## src/rtl/irq_pkg.sv

```systemverilog
// Shared interrupt-path types and sizes used by the gateway and the PLIC core.
package irq_pkg;

  localparam int unsigned NSRC = 32;
  localparam int unsigned IDW  = $clog2(NSRC);

  typedef logic [IDW-1:0] irq_id_t;

  typedef enum logic [1:0] {
    GW_IDLE,
    GW_PEND,
    GW_SERV
  } gw_state_e;

endpackage

```

## src/rtl/irq_gw_cell.sv

```systemverilog
// One interrupt source: raw-line synchroniser, rising-edge detect and the
// idle/pending/in-service gateway state machine.
module irq_gw_cell
  import irq_pkg::*;
#(
  parameter int unsigned SYNC_STAGES = 2
) (
  input  logic clk_i,
  input  logic rst_i,
  input  logic raw_i,
  input  logic edge_sel_i,
  input  logic claim_hit_i,
  input  logic complete_hit_i,
  output logic pend_o,
  output logic inserv_o
);

  logic [SYNC_STAGES-1:0] sync_q;
  logic                   prev_q;
  logic                   mode_q, mode_d;
  logic                   edge_q, edge_d;
  gw_state_e              state_q, state_d;

  logic s, rise, req;

  assign s    = sync_q[SYNC_STAGES-1];
  assign rise = s & ~prev_q;
  assign req  = edge_sel_i ? rise : s;

  always_comb begin
    state_d = state_q;
    mode_d  = mode_q;
    edge_d  = edge_q;
    unique case (state_q)
      GW_IDLE: begin
        if (req) begin
          state_d = GW_PEND;
          mode_d  = edge_sel_i;
        end
      end
      GW_PEND: begin
        if (claim_hit_i) begin
          state_d = GW_SERV;
        end else if (!mode_q && !s) begin
          state_d = GW_IDLE;
        end
      end
      GW_SERV: begin
        if (complete_hit_i) begin
          // A rise arriving in the completion cycle still counts as a queued edge.
          state_d = (mode_q && (edge_q || rise)) ? GW_PEND : GW_IDLE;
          edge_d  = 1'b0;
        end else if (mode_q && rise) begin
          edge_d = 1'b1;
        end
      end
      default: state_d = GW_IDLE;
    endcase
  end

  always_ff @(posedge clk_i) begin
    if (rst_i) begin
      sync_q  <= '0;
      prev_q  <= 1'b0;
      mode_q  <= 1'b0;
      edge_q  <= 1'b0;
      state_q <= GW_IDLE;
    end else begin
      sync_q  <= {sync_q[SYNC_STAGES-2:0], raw_i};
      prev_q  <= s;
      mode_q  <= mode_d;
      edge_q  <= edge_d;
      state_q <= state_d;
    end
  end

  assign pend_o   = (state_q == GW_PEND);
  assign inserv_o = (state_q == GW_SERV);

endmodule

```

## src/rtl/irq_gateway.sv

```systemverilog
// Interrupt gateway feeding the PLIC: decodes claim/complete IDs into per-source
// hits and instantiates one gateway cell per usable source (ID 0 is reserved).
module irq_gateway #(
  parameter int unsigned NSRC        = 32,
  parameter int unsigned SYNC_STAGES = 2,
  parameter int unsigned IDW         = 5
) (
  input  logic            clk_i,
  input  logic            rst_i,
  input  logic [NSRC-1:0] irq_raw_i,
  input  logic [NSRC-1:0] edge_sel_i,
  input  logic            claim_valid_i,
  input  logic [IDW-1:0]  claim_id_i,
  input  logic            complete_valid_i,
  input  logic [IDW-1:0]  complete_id_i,
  output logic [NSRC-1:0] src_o,
  output logic [NSRC-1:0] inservice_o
);

  logic [NSRC-1:1] claim_hit;
  logic [NSRC-1:1] complete_hit;
  logic [NSRC-1:1] pend;
  logic [NSRC-1:1] inserv;

  // Only IDs 1..NSRC-1 can ever match, so ID 0 and out-of-range IDs fall through.
  always_comb begin
    claim_hit    = '0;
    complete_hit = '0;
    for (int unsigned i = 1; i < NSRC; i++) begin
      claim_hit[i]    = claim_valid_i && (32'(claim_id_i) == i);
      complete_hit[i] = complete_valid_i && (32'(complete_id_i) == i);
    end
  end

  for (genvar i = 1; i < NSRC; i++) begin : g_cell
    irq_gw_cell #(
      .SYNC_STAGES (SYNC_STAGES)
    ) u_cell (
      .clk_i          (clk_i),
      .rst_i          (rst_i),
      .raw_i          (irq_raw_i[i]),
      .edge_sel_i     (edge_sel_i[i]),
      .claim_hit_i    (claim_hit[i]),
      .complete_hit_i (complete_hit[i]),
      .pend_o         (pend[i]),
      .inserv_o       (inserv[i])
    );
  end

  assign src_o       = {pend, 1'b0};
  assign inservice_o = {inserv, 1'b0};

  logic unused_src0;
  assign unused_src0 = irq_raw_i[0] ^ edge_sel_i[0];

endmodule
```

## config.mk

```make
export PLATFORM = asap7
export DESIGN_NAME = irq_gateway
export DESIGN_NICKNAME = d
export VERILOG_FILES = /design/src/rtl/irq_pkg.sv /design/src/rtl/irq_gw_cell.sv /design/src/rtl/irq_gateway.sv
export SDC_FILE = /design/constraint.sdc
export NUM_CORES = 1
export LEC_CHECK = 0
export BUFFER_PORTS_ARGS = -buffer_cell BUFx4_ASAP7_75t_R
export CAP_MARGIN = 0
export CORE_UTILIZATION = 47
export CORNER = TC
export CTS_CLUSTER_SIZE = 20
export DETAILED_ROUTE_END_ITERATION = 7
export MAX_ROUTING_LAYER = M5
export PLACE_DENSITY = 0.77
export SETUP_SLACK_MARGIN = 30.0
export SYNTH_ARGS = -nofsm -noshare
export SYNTH_HDL_FRONTEND = slang
export SYNTH_SLANG_ARGS = --single-unit
```

## constraint.sdc

```tcl
# times in ps, capacitances in fF
create_clock -name clk_i -period 250 [get_ports clk_i]
set_input_delay 37.5 -clock clk_i [delete_from_list [all_inputs] [get_ports clk_i]]
set_output_delay 37.5 -clock clk_i [all_outputs]
set_load 3 [all_outputs]
```

==> flow_summary.ini, run 1 <==
[pwr]
leakagePower_uw = 0.229
fin_total_pwr_uw = 2270
ir_drop_uv = 3660
p_per_area_mw_per_mm2 = 11000

[timing]
skew_ps = 7.26
hold_viol_final = 0
slew_headroom_pct = 72.3
setup_slack_ps = -25.8
rsz0062_at_grt = yes
setup_tns_ps = -797
setup_viol = 66
worst_pin_slew_ps = 88.6
fin_crit_ps = 276
post-route-period-util_pct = 110
finalMaxSlewViolations = 0
fmax_mhz = 3630

[cells_and_area]
drive_gt1_share_pct = 48.9
antenna_cells = 0
seq_area_um2 = 63.3
instances_no_fill = 1816
area_delta_synth_final_pct = 34.5
multiInputGateArea_um2 = 74.1
utilization_pct = 64.2
nFillCells = 1458
final_nets = 1746

[die]
start_util_pct = 47.7
die_h_um = 20.0
dieArea_um2 = 401
fp-row-count = 66
core_um2 = 320
die_w_um = 20.0
num_io_pins = 142

[routing]
avgViaCountPerCell = 6.94
avgRoutedWirePerCell_um = 1.99
num_vias = 12600
drcViolationCount = 0
wl_mm = 3.62
first_pass_iters = 4
drt_iter0_markers = 254
drtAntennaViolNets = 0

[logic_synthesis]
syn_area_per_cell_um2 = 0.122
syn_area_um2 = 153
synthCells = 1248
synth-simple-area-share_pct = 27.2
synthAdderAreaFrac_pct = 0
synth_top_area_cell = DFFHQNx1
synth_compound_area_share_pct = 19.9
synth_top_area_share_pct = 41.4
synth_seq_cells = 217
yosysWarnings = 1
synth_area_leaders = DFFHQNx1, NOR2x1, INVx1
yosysUniqueCellTypes = 35
synth_comb_area_leader = simple AND/OR/NAND/NOR gates
synth-xor-area-share_pct = 0
synth_seq_area_share_pct = 41.4

[clock_network]
cts_tree = done
cts_sinks = 217
max-clock-path-buffers = 3
numCtsBuffers = 27
h-tree-depth = 1
cts_root_buffer = BUFx4
clkTransAtPathRegs_ps = 16
clk-insertion-delay-late_ps = 98

[place]
dp_hpwl_mm = 2.33
placed_cells = 1438
gp_congestion = 0.631
io_buffers = 137

[run_status]
violations = negative setup slack
outcome = finished with violations

[global_routing]
grt_max_degree = 33
grt_pass1_vias = 11700
overflow = 0
grt.total_usage_pct = 13.7
grt_pass1_wl_mm = 5.62

[worst_setup_path]
critPathKind = reg2reg
required_ps = 341
arrival_ps = 367
worstSetupEndpointType = register
critPathLaunchType = register
crit_fanout = 3

[run]
max_cap_viol_count = 0

[min_path]
hold_class = in2reg
==> cell type report <==
class | count | area share (%)
clock buffers | 44 | 3.18
clock inverters | 1 | 0.0355
inverters | 202 | 4.79
multi-input cells | 716 | 36.0
flip-flops and latches | 217 | 30.8
well taps | 132 | 1.87
tie cells | 2 | 0.0426
repair buffers | 502 | 23.3
==> state kept, by name, indices dropped and copies added, names as in the netlist <==
register / flops
g_cell.u_cell.sync_q: 62
g_cell.u_cell.edge_q: 31
g_cell.u_cell.mode_q: 31
g_cell.u_cell.prev_q: 31
g_cell.u_cell.state_q: 62
==> cells in the final DEF, fill, tap and decap left out, drive strengths merged, types with 12 or more instances in the layout <==
cell type	instances
AO32	40
OA21	35
INV	203
DFFHQN	217
AOI21	35
AND4	35
OAI21	23
NOR2	102
OR3	37
OR4	56
AND2	77
OR5	12
AO221	19
BUF	546
NAND2	87
AO21	44
AND3	36
OA211	55
==> cells in the mapped netlist (all sizes together) <==
cell type / count
INV: 202
OAI22: 1
NAND2: 87
DFFHQN: 217
AND3: 36
AOI21: 35
AND4: 35
OA211: 55
AO21: 44
OR3: 37
OA21: 35
AND2: 77
AOI211: 5
OR4: 56
OAI21: 23
AO222: 2
NOR2: 102
AND5: 3
OR2: 7
AOI221: 4
OR5: 12
AO221: 19
BUF: 112
AO32: 40
OA221: 1
TIELO: 1
==> worst max-delay path, cell delays in order, from the launching register on <==
cell      delay, ps
DFFHQNx1         60
INVx1            15
BUFx3            20
BUFx3            17
BUFx3            16
BUFx3            16
BUFx3            16
BUFx3            16
BUFx3            16
OR4x1            37
OA211x2          39
==> cells by family (layout without fill, tap and decap cells) <==
logic type      count (synthesis)  after routing
buf+inv                       314            749
flops                         217            217
simple gates                  452            452
compound gates                264            264
other cells                     1              2
==> power breakdown <==
part,switching [uW],internal (uW)
clock network,369,483
registers,32.3,1070
logic,143,173
total,544,1720
==> final timing paths <==
path | startpoint | end | slack (ps) | cells past startpoint
worst min register to register | g_cell[5].u_cell.sync_q[0] | g_cell[5].u_cell.sync_q[1] | 43 | 1
worst max-delay path | g_cell[14].u_cell.state_q[0] | g_cell[14].u_cell.mode_q | -26 | 10
worst max register to register | g_cell[14].u_cell.state_q[0] | g_cell[14].u_cell.mode_q | -26 | 10
worst min-delay path | edge_sel_i[21] | g_cell[21].u_cell.state_q[0] | 5 | 5
==> repair_timing <==
item	4_1_cts	5_1_grt
hold endpoints to repair	85	3
hold buffers	134	4
pin swaps	55	52
setup buffers	150	45
gates cloned	0	0
setup endpoints to repair	63	68
resized for setup	209	28
==> through the flow <==
stage | hold WS [ps] | area [um2] | worst slack [ps]
6_report | 5.39 | 206 | -25.8
5_1_grt | 1.73 | 206 | -33.4
4_1_cts | 0.105 | 200 | -25.9
3_5_place_dp | 49.1 | 165 | -1.59
3_3_place_gp | 49.0 | 165 | -0.443
2_1_floorplan | 43.5 | 153 | 27.8
==> metal layers <==
| layer | part of all wire [%] | GRT usage, % | routed length, um |
|---|---|---|---|
| M6 | 0 | - | 0 |
| M5 | 3.2 | 2.27 | 117 |
| M7 | 0 | - | 0 |
| M4 | 12 | 2.57 | 420 |
| M3 | 50 | 22.4 | 1810 |
| M2 | 35 | 23.7 | 1270 |
Note: power is estimated with default switching activity, not from simulation.
==> inputs of run 2 (changes only) <==
Settings changed: CORE_UTILIZATION 47 to 45, PLACE_DENSITY 0.77 to 0.75, SETUP_SLACK_MARGIN 30.0 to default.
==> run 2 against run 1 <==
The run still ends with negative setup slack unresolved. First-iteration DRC count increased by 17%. Register-to-register slack improved by 19 ps. Cell area decreased by 0.58%. Die area increased by 4.0%. Largest power group unchanged. Core utilization decreased by 2.6 points. Largest cell class unchanged. Sequential share of layout area increased by 0.19 points. Sequential power about the same. Non-clock buffer count decreased by 16. Highest routed layer unchanged. Global-route usage decreased by 0.52 points.
==> flow_summary.ini, run 2 (synthesis gave the netlist of run 1 again) <==
[global_routing]
grt_max_degree = 85
overflow = 0
grt_pass1_vias = 11800
grt_pass1_wl_mm = 5.56
grt.total_usage_pct = 13.2

[timing]
fin_crit_ps = 275
setup_viol = 63
fmax_mhz = 3640
hold_viol_final = 0
rsz0062_at_grt = yes
slew_headroom_pct = 56.4
post-route-period-util_pct = 110
setup_slack_ps = -24.8
finalMaxSlewViolations = 0
skew_ps = 9.22
worst_pin_slew_ps = 140
setup_tns_ps = -736

[run_status]
outcome = finished with violations
violations = negative setup slack

[clock_network]
h-tree-depth = 1
max-clock-path-buffers = 3
cts_root_buffer = BUFx4
clk-insertion-delay-late_ps = 100
cts_sinks = 217
clkTransAtPathRegs_ps = 16
numCtsBuffers = 26
cts_tree = done

[place]
io_buffers = 137
gp_congestion = 0.645
preCtsSetupSlack_ps = 4.83
dp_hpwl_mm = 2.35

[worst_setup_path]
cpMaxStageDelayCell = DFFHQNx1
arrival_ps = 237
path_cells = INVx1 -> AND2x2 -> BUFx6f
required_ps = 213
critPathKind = reg2out
critPathLaunchType = register
worstSetupEndpointType = output port
cpPeakStageDelay_ps = 73
crit_fanout = 5

[die]
fp-row-count = 67
die_h_um = 20.4
die_w_um = 20.4
core_um2 = 332
num_io_pins = 142
start_util_pct = 46.0
dieArea_um2 = 417

[cells_and_area]
final_nets = 1729
final_cell_mix = DFFHQNx1, BUFx3, BUFx2, INVx1, NOR2x1
top_regs = g_cell.u_cell.state_q: 62 flops, g_cell.u_cell.sync_q: 62 flops
nFillCells = 1595
layout_commonest_cell = DFFHQNx1
area_delta_synth_final_pct = 33.7
utilization_pct = 61.5
antenna_cells = 0
drive_gt1_share_pct = 49.0

[routing]
wl_m4_um = 348
avgViaCountPerCell = 6.85
m3WireLength_mm = 1.77
avgRoutedWirePerCell_um = 1.97
first_pass_iters = 4
m2_length_mm = 1.30
drt_iter0_markers = 297
wl_mm = 3.55
drtAntennaViolNets = 0
num_vias = 12300
drcViolationCount = 0

[pwr]
leakagePower_uw = 0.226
p_per_area_mw_per_mm2 = 11000
ir_drop_uv = 3480

[min_path]
hold_class = in2reg

[run]
max_cap_viol_count = 0
-- run 2: critical path, delay by kind of cell, from the launching register on --
kind / cells / cell delay [ps]
flops: 1 / 73
buf+inv: 2 / 38
simple gates: 1 / 27
-- run 2: per-stage QoR --
step,hold slack [ps],instance area [um2],total power [uW],cells
final,6.85,204,2240,1803
after global routing,2.95,204,2300,1803
after global placement,48.9,166,1370,1445
after floorplan,43.5,153,1300,1249
after detailed placement,49.1,166,1370,1445
after CTS,2.97,200,2230,1762
-- run 2: layer usage --
layer / track usage [%] / share of wire [%] / vias to the layer above
M5: 2.30 / 3.6 / 0
M4: 2.09 / 9.8 / 110
M3: 21.6 / 50 / 671
M7: - / 0 / -
M6: - / 0 / 0
M1: - / - / 5008
M2: 23.0 / 37 / 6555
-- run 2: repair_timing --
item | CTS | global route
setup buffers | 140 | 45
pin swaps | 43 | 28
endpoints found under the setup margin | 62 | 64
resized for setup | 212 | 26
hold buffers | 132 | 0
hold endpoints to repair | 84 | 0
-- run 2: final cells by class --
class | instances | area [um2] | share of cell area, %
multi-input combinational | 716 | 74.8 | 36.6
clock inverter | 2 | 0.146 | 0.0713
inverter | 202 | 9.87 | 4.83
timing repair buffer | 486 | 46.0 | 22.5
sequential | 217 | 63.3 | 31.0
tap | 134 | 3.91 | 1.91
tie | 2 | 0.0875 | 0.0428
clock buffer | 44 | 6.31 | 3.09
-- run 2: power by group --
group / switching [uW] / internal, uW / total [uW]
registers: 32.6 / 1070 / 1100
logic: 142 / 171 / 313
clock network: 367 / 462 / 829
-- run 2: worst paths after layout --
check,start,end,slack [ps],cells after the start
hold reg to reg,g_cell[30].u_cell.sync_q[0],g_cell[30].u_cell.sync_q[1],43,1
setup reg to reg,g_cell[10].u_cell.state_q[0],g_cell[10].u_cell.state_q[0],-6,7
hold / removal,edge_sel_i[21],g_cell[21].u_cell.state_q[0],7,5
setup / recovery,g_cell[3].u_cell.state_q[0],src_o[3],-25,3
==> inputs of run 3 (changes only) <==
==> constraint.sdc (replaced) <==
# times in ps, capacitances in fF
create_clock -name clk_i -period 250 [get_ports clk_i]
set_input_delay 50 -clock clk_i [delete_from_list [all_inputs] [get_ports clk_i]]
set_output_delay 50 -clock clk_i [all_outputs]
set_load 3 [all_outputs]
==> run 3 against run 2 <==
The flow still finishes with violations (negative setup slack). Via count is 0.72% lower. Count of clock-buffer cells in the layout is 1 higher. Largest cell class unchanged. Global-route usage is 0.28 points lower. Flip-flop and latch count stayed put. Combinational power is 3% lower. Core utilization is 1.0 points lower. Routed wire length is 1.2% lower. First-iteration DRC count is 13% lower. Register-to-register slack better by 7 ps. Total power is 1.6% higher. Sequential share of layout area is 0.51 points higher.
==> flow_summary.ini, run 3 (synthesis gave the netlist of run 1 again) <==
[clock_network]
clkTransAtPathRegs_ps = 16
clk-insertion-delay-late_ps = 98
cts_root_buffer = BUFx4
cts_tree = done
numCtsBuffers = 27
max-clock-path-buffers = 3
cts_sinks = 217
h-tree-depth = 1

[worst_setup_path]
worstSetupEndpointType = output port
ff2ff_path_depth = 7
r2r-start = g_cell[7].u_cell.state_q[1]
critPathLaunchType = register
arrival_ps = 233
rrSetupSlack_ps = 1
critPathKind = reg2out
timing.rr.end = g_cell[7].u_cell.state_q[0]
required_ps = 200
crit_fanout = 2

[run]
max_cap_viol_count = 0

[pwr]
leakagePower_uw = 0.223
p_per_area_mw_per_mm2 = 11300
ir_drop_uv = 5030

[timing]
fmax_mhz = 3530
setup_slack_ps = -33.2
worst_pin_slew_ps = 79.9
hold_viol_final = 0
finalMaxSlewViolations = 0
fin_crit_ps = 283
slew_headroom_pct = 75.0
skew_ps = 6.62
setup_tns_ps = -1471
rsz0062_at_grt = yes
setup_viol = 62
post-route-period-util_pct = 113

[die]
core_um2 = 332
start_util_pct = 46.0
die_w_um = 20.4
dieArea_um2 = 417
num_io_pins = 142
die_h_um = 20.4
fp-row-count = 67

[routing]
wl_mm = 3.51
avgViaCountPerCell = 6.98
avgRoutedWirePerCell_um = 2.00
num_vias = 12300
drtAntennaViolNets = 0
first_pass_iters = 4
drcViolationCount = 0
drt_iter0_markers = 257

[place]
dp_hpwl_mm = 2.37
dpl_cell_area_um2 = 167
preCtsSetupSlack_ps = -10.5
gp_congestion = 0.640
placed_cells = 1453
io_buffers = 137

[cells_and_area]
instances_no_fill = 1755
final_nets = 1683
final_cell_mix = BUFx3, DFFHQNx1, INVx1, NOR2x1
area_delta_synth_final_pct = 31.6
fin_area_um2 = 201
top_regs = g_cell.u_cell.state_q: 62 flops, g_cell.u_cell.sync_q: 62 flops
drive_gt1_share_pct = 46.9
layout_commonest_cell = BUFx3
antenna_cells = 0

[global_routing]
grt_pass1_vias = 11500
overflow = 0
grt_pass1_wl_mm = 5.39
grt_max_degree = 46
grt.total_usage_pct = 12.9

[min_path]
worstHoldEndpoint = g_cell[31].u_cell.mode_q
hold_class = in2reg
whs_path_depth = 4
min_from = edge_sel_i[31]

[run_status]
violations = negative setup slack
outcome = finished with violations
## run 3: cell count changes in the layout (fill, tap and decap cells not counted), sizes merged
cell,before,now
BUF,530,484
INV,204,202
## run 3: cell type report
| cell class | count | area (um2) |
|---|---|---|
| Fill cell | 1627 | 131 |
| Tie cell | 2 | 0.0875 |
| Tap cell | 134 | 3.91 |
| Multi-Input combinational cell | 716 | 74.3 |
| Timing Repair Buffer | 439 | 42.8 |
| Sequential cell | 217 | 63.3 |
| Clock buffer | 45 | 6.82 |
| Inverter | 202 | 9.86 |
## run 3: worst max path at each step
stage | startpoint | endpoint
after floorplan | claim_valid_i | g_cell[24].u_cell.state_q[0]
after global placement | complete_id_i[4] | g_cell[1].u_cell.state_q[0]
after detailed placement | complete_id_i[4] | g_cell[1].u_cell.state_q[0]
after CTS | g_cell[18].u_cell.state_q[0] | src_o[18]
after global routing | g_cell[29].u_cell.state_q[0] | src_o[29]
final | g_cell[23].u_cell.state_q[1] | inservice_o[23]
## run 3: per-layer routing
layer	vias to the layer above	global-route usage, %	routed length (um)	share of wire (%)
M1	4914	-	-	-
M2	6467	21.9	1260	36
M3	758	21.3	1730	49
M4	116	2.35	384	11
M5	0	2.45	126	3.6
M6	0	-	0	0
M7	-	-	0	0
## run 3: timing repair
action | CTS | global route
setup endpoints to repair | 62 | 64
setup buffers | 155 | 38
pin swaps | 39 | 23
resized for setup | 209 | 18
hold buffers | 66 | 4
hold endpoints to repair | 35 | 4
## run 3: through the flow
step                power (uW)  hold slack (ps)  utilization [%]
floorplan                 1300             48.9                -
global placement          1370             48.8             50.3
detailed placement        1370             49.0             50.3
CTS                       2270            0.487             59.4
global route              2330            0.217             60.5
finish                    2280             3.19             60.5
## run 3: worst max-delay path: stages, from the launching register on
cell and delay (ps):
DFFHQNx1 58, INVx1 17, NAND2x1 22, INVx2 14, BUFx6f 20
## run 3: where the power goes
group | internal [uW] | switching [uW]
sequential | 1070 | 32.1
combinational | 165 | 139
clock | 507 | 368
total | 1740 | 539
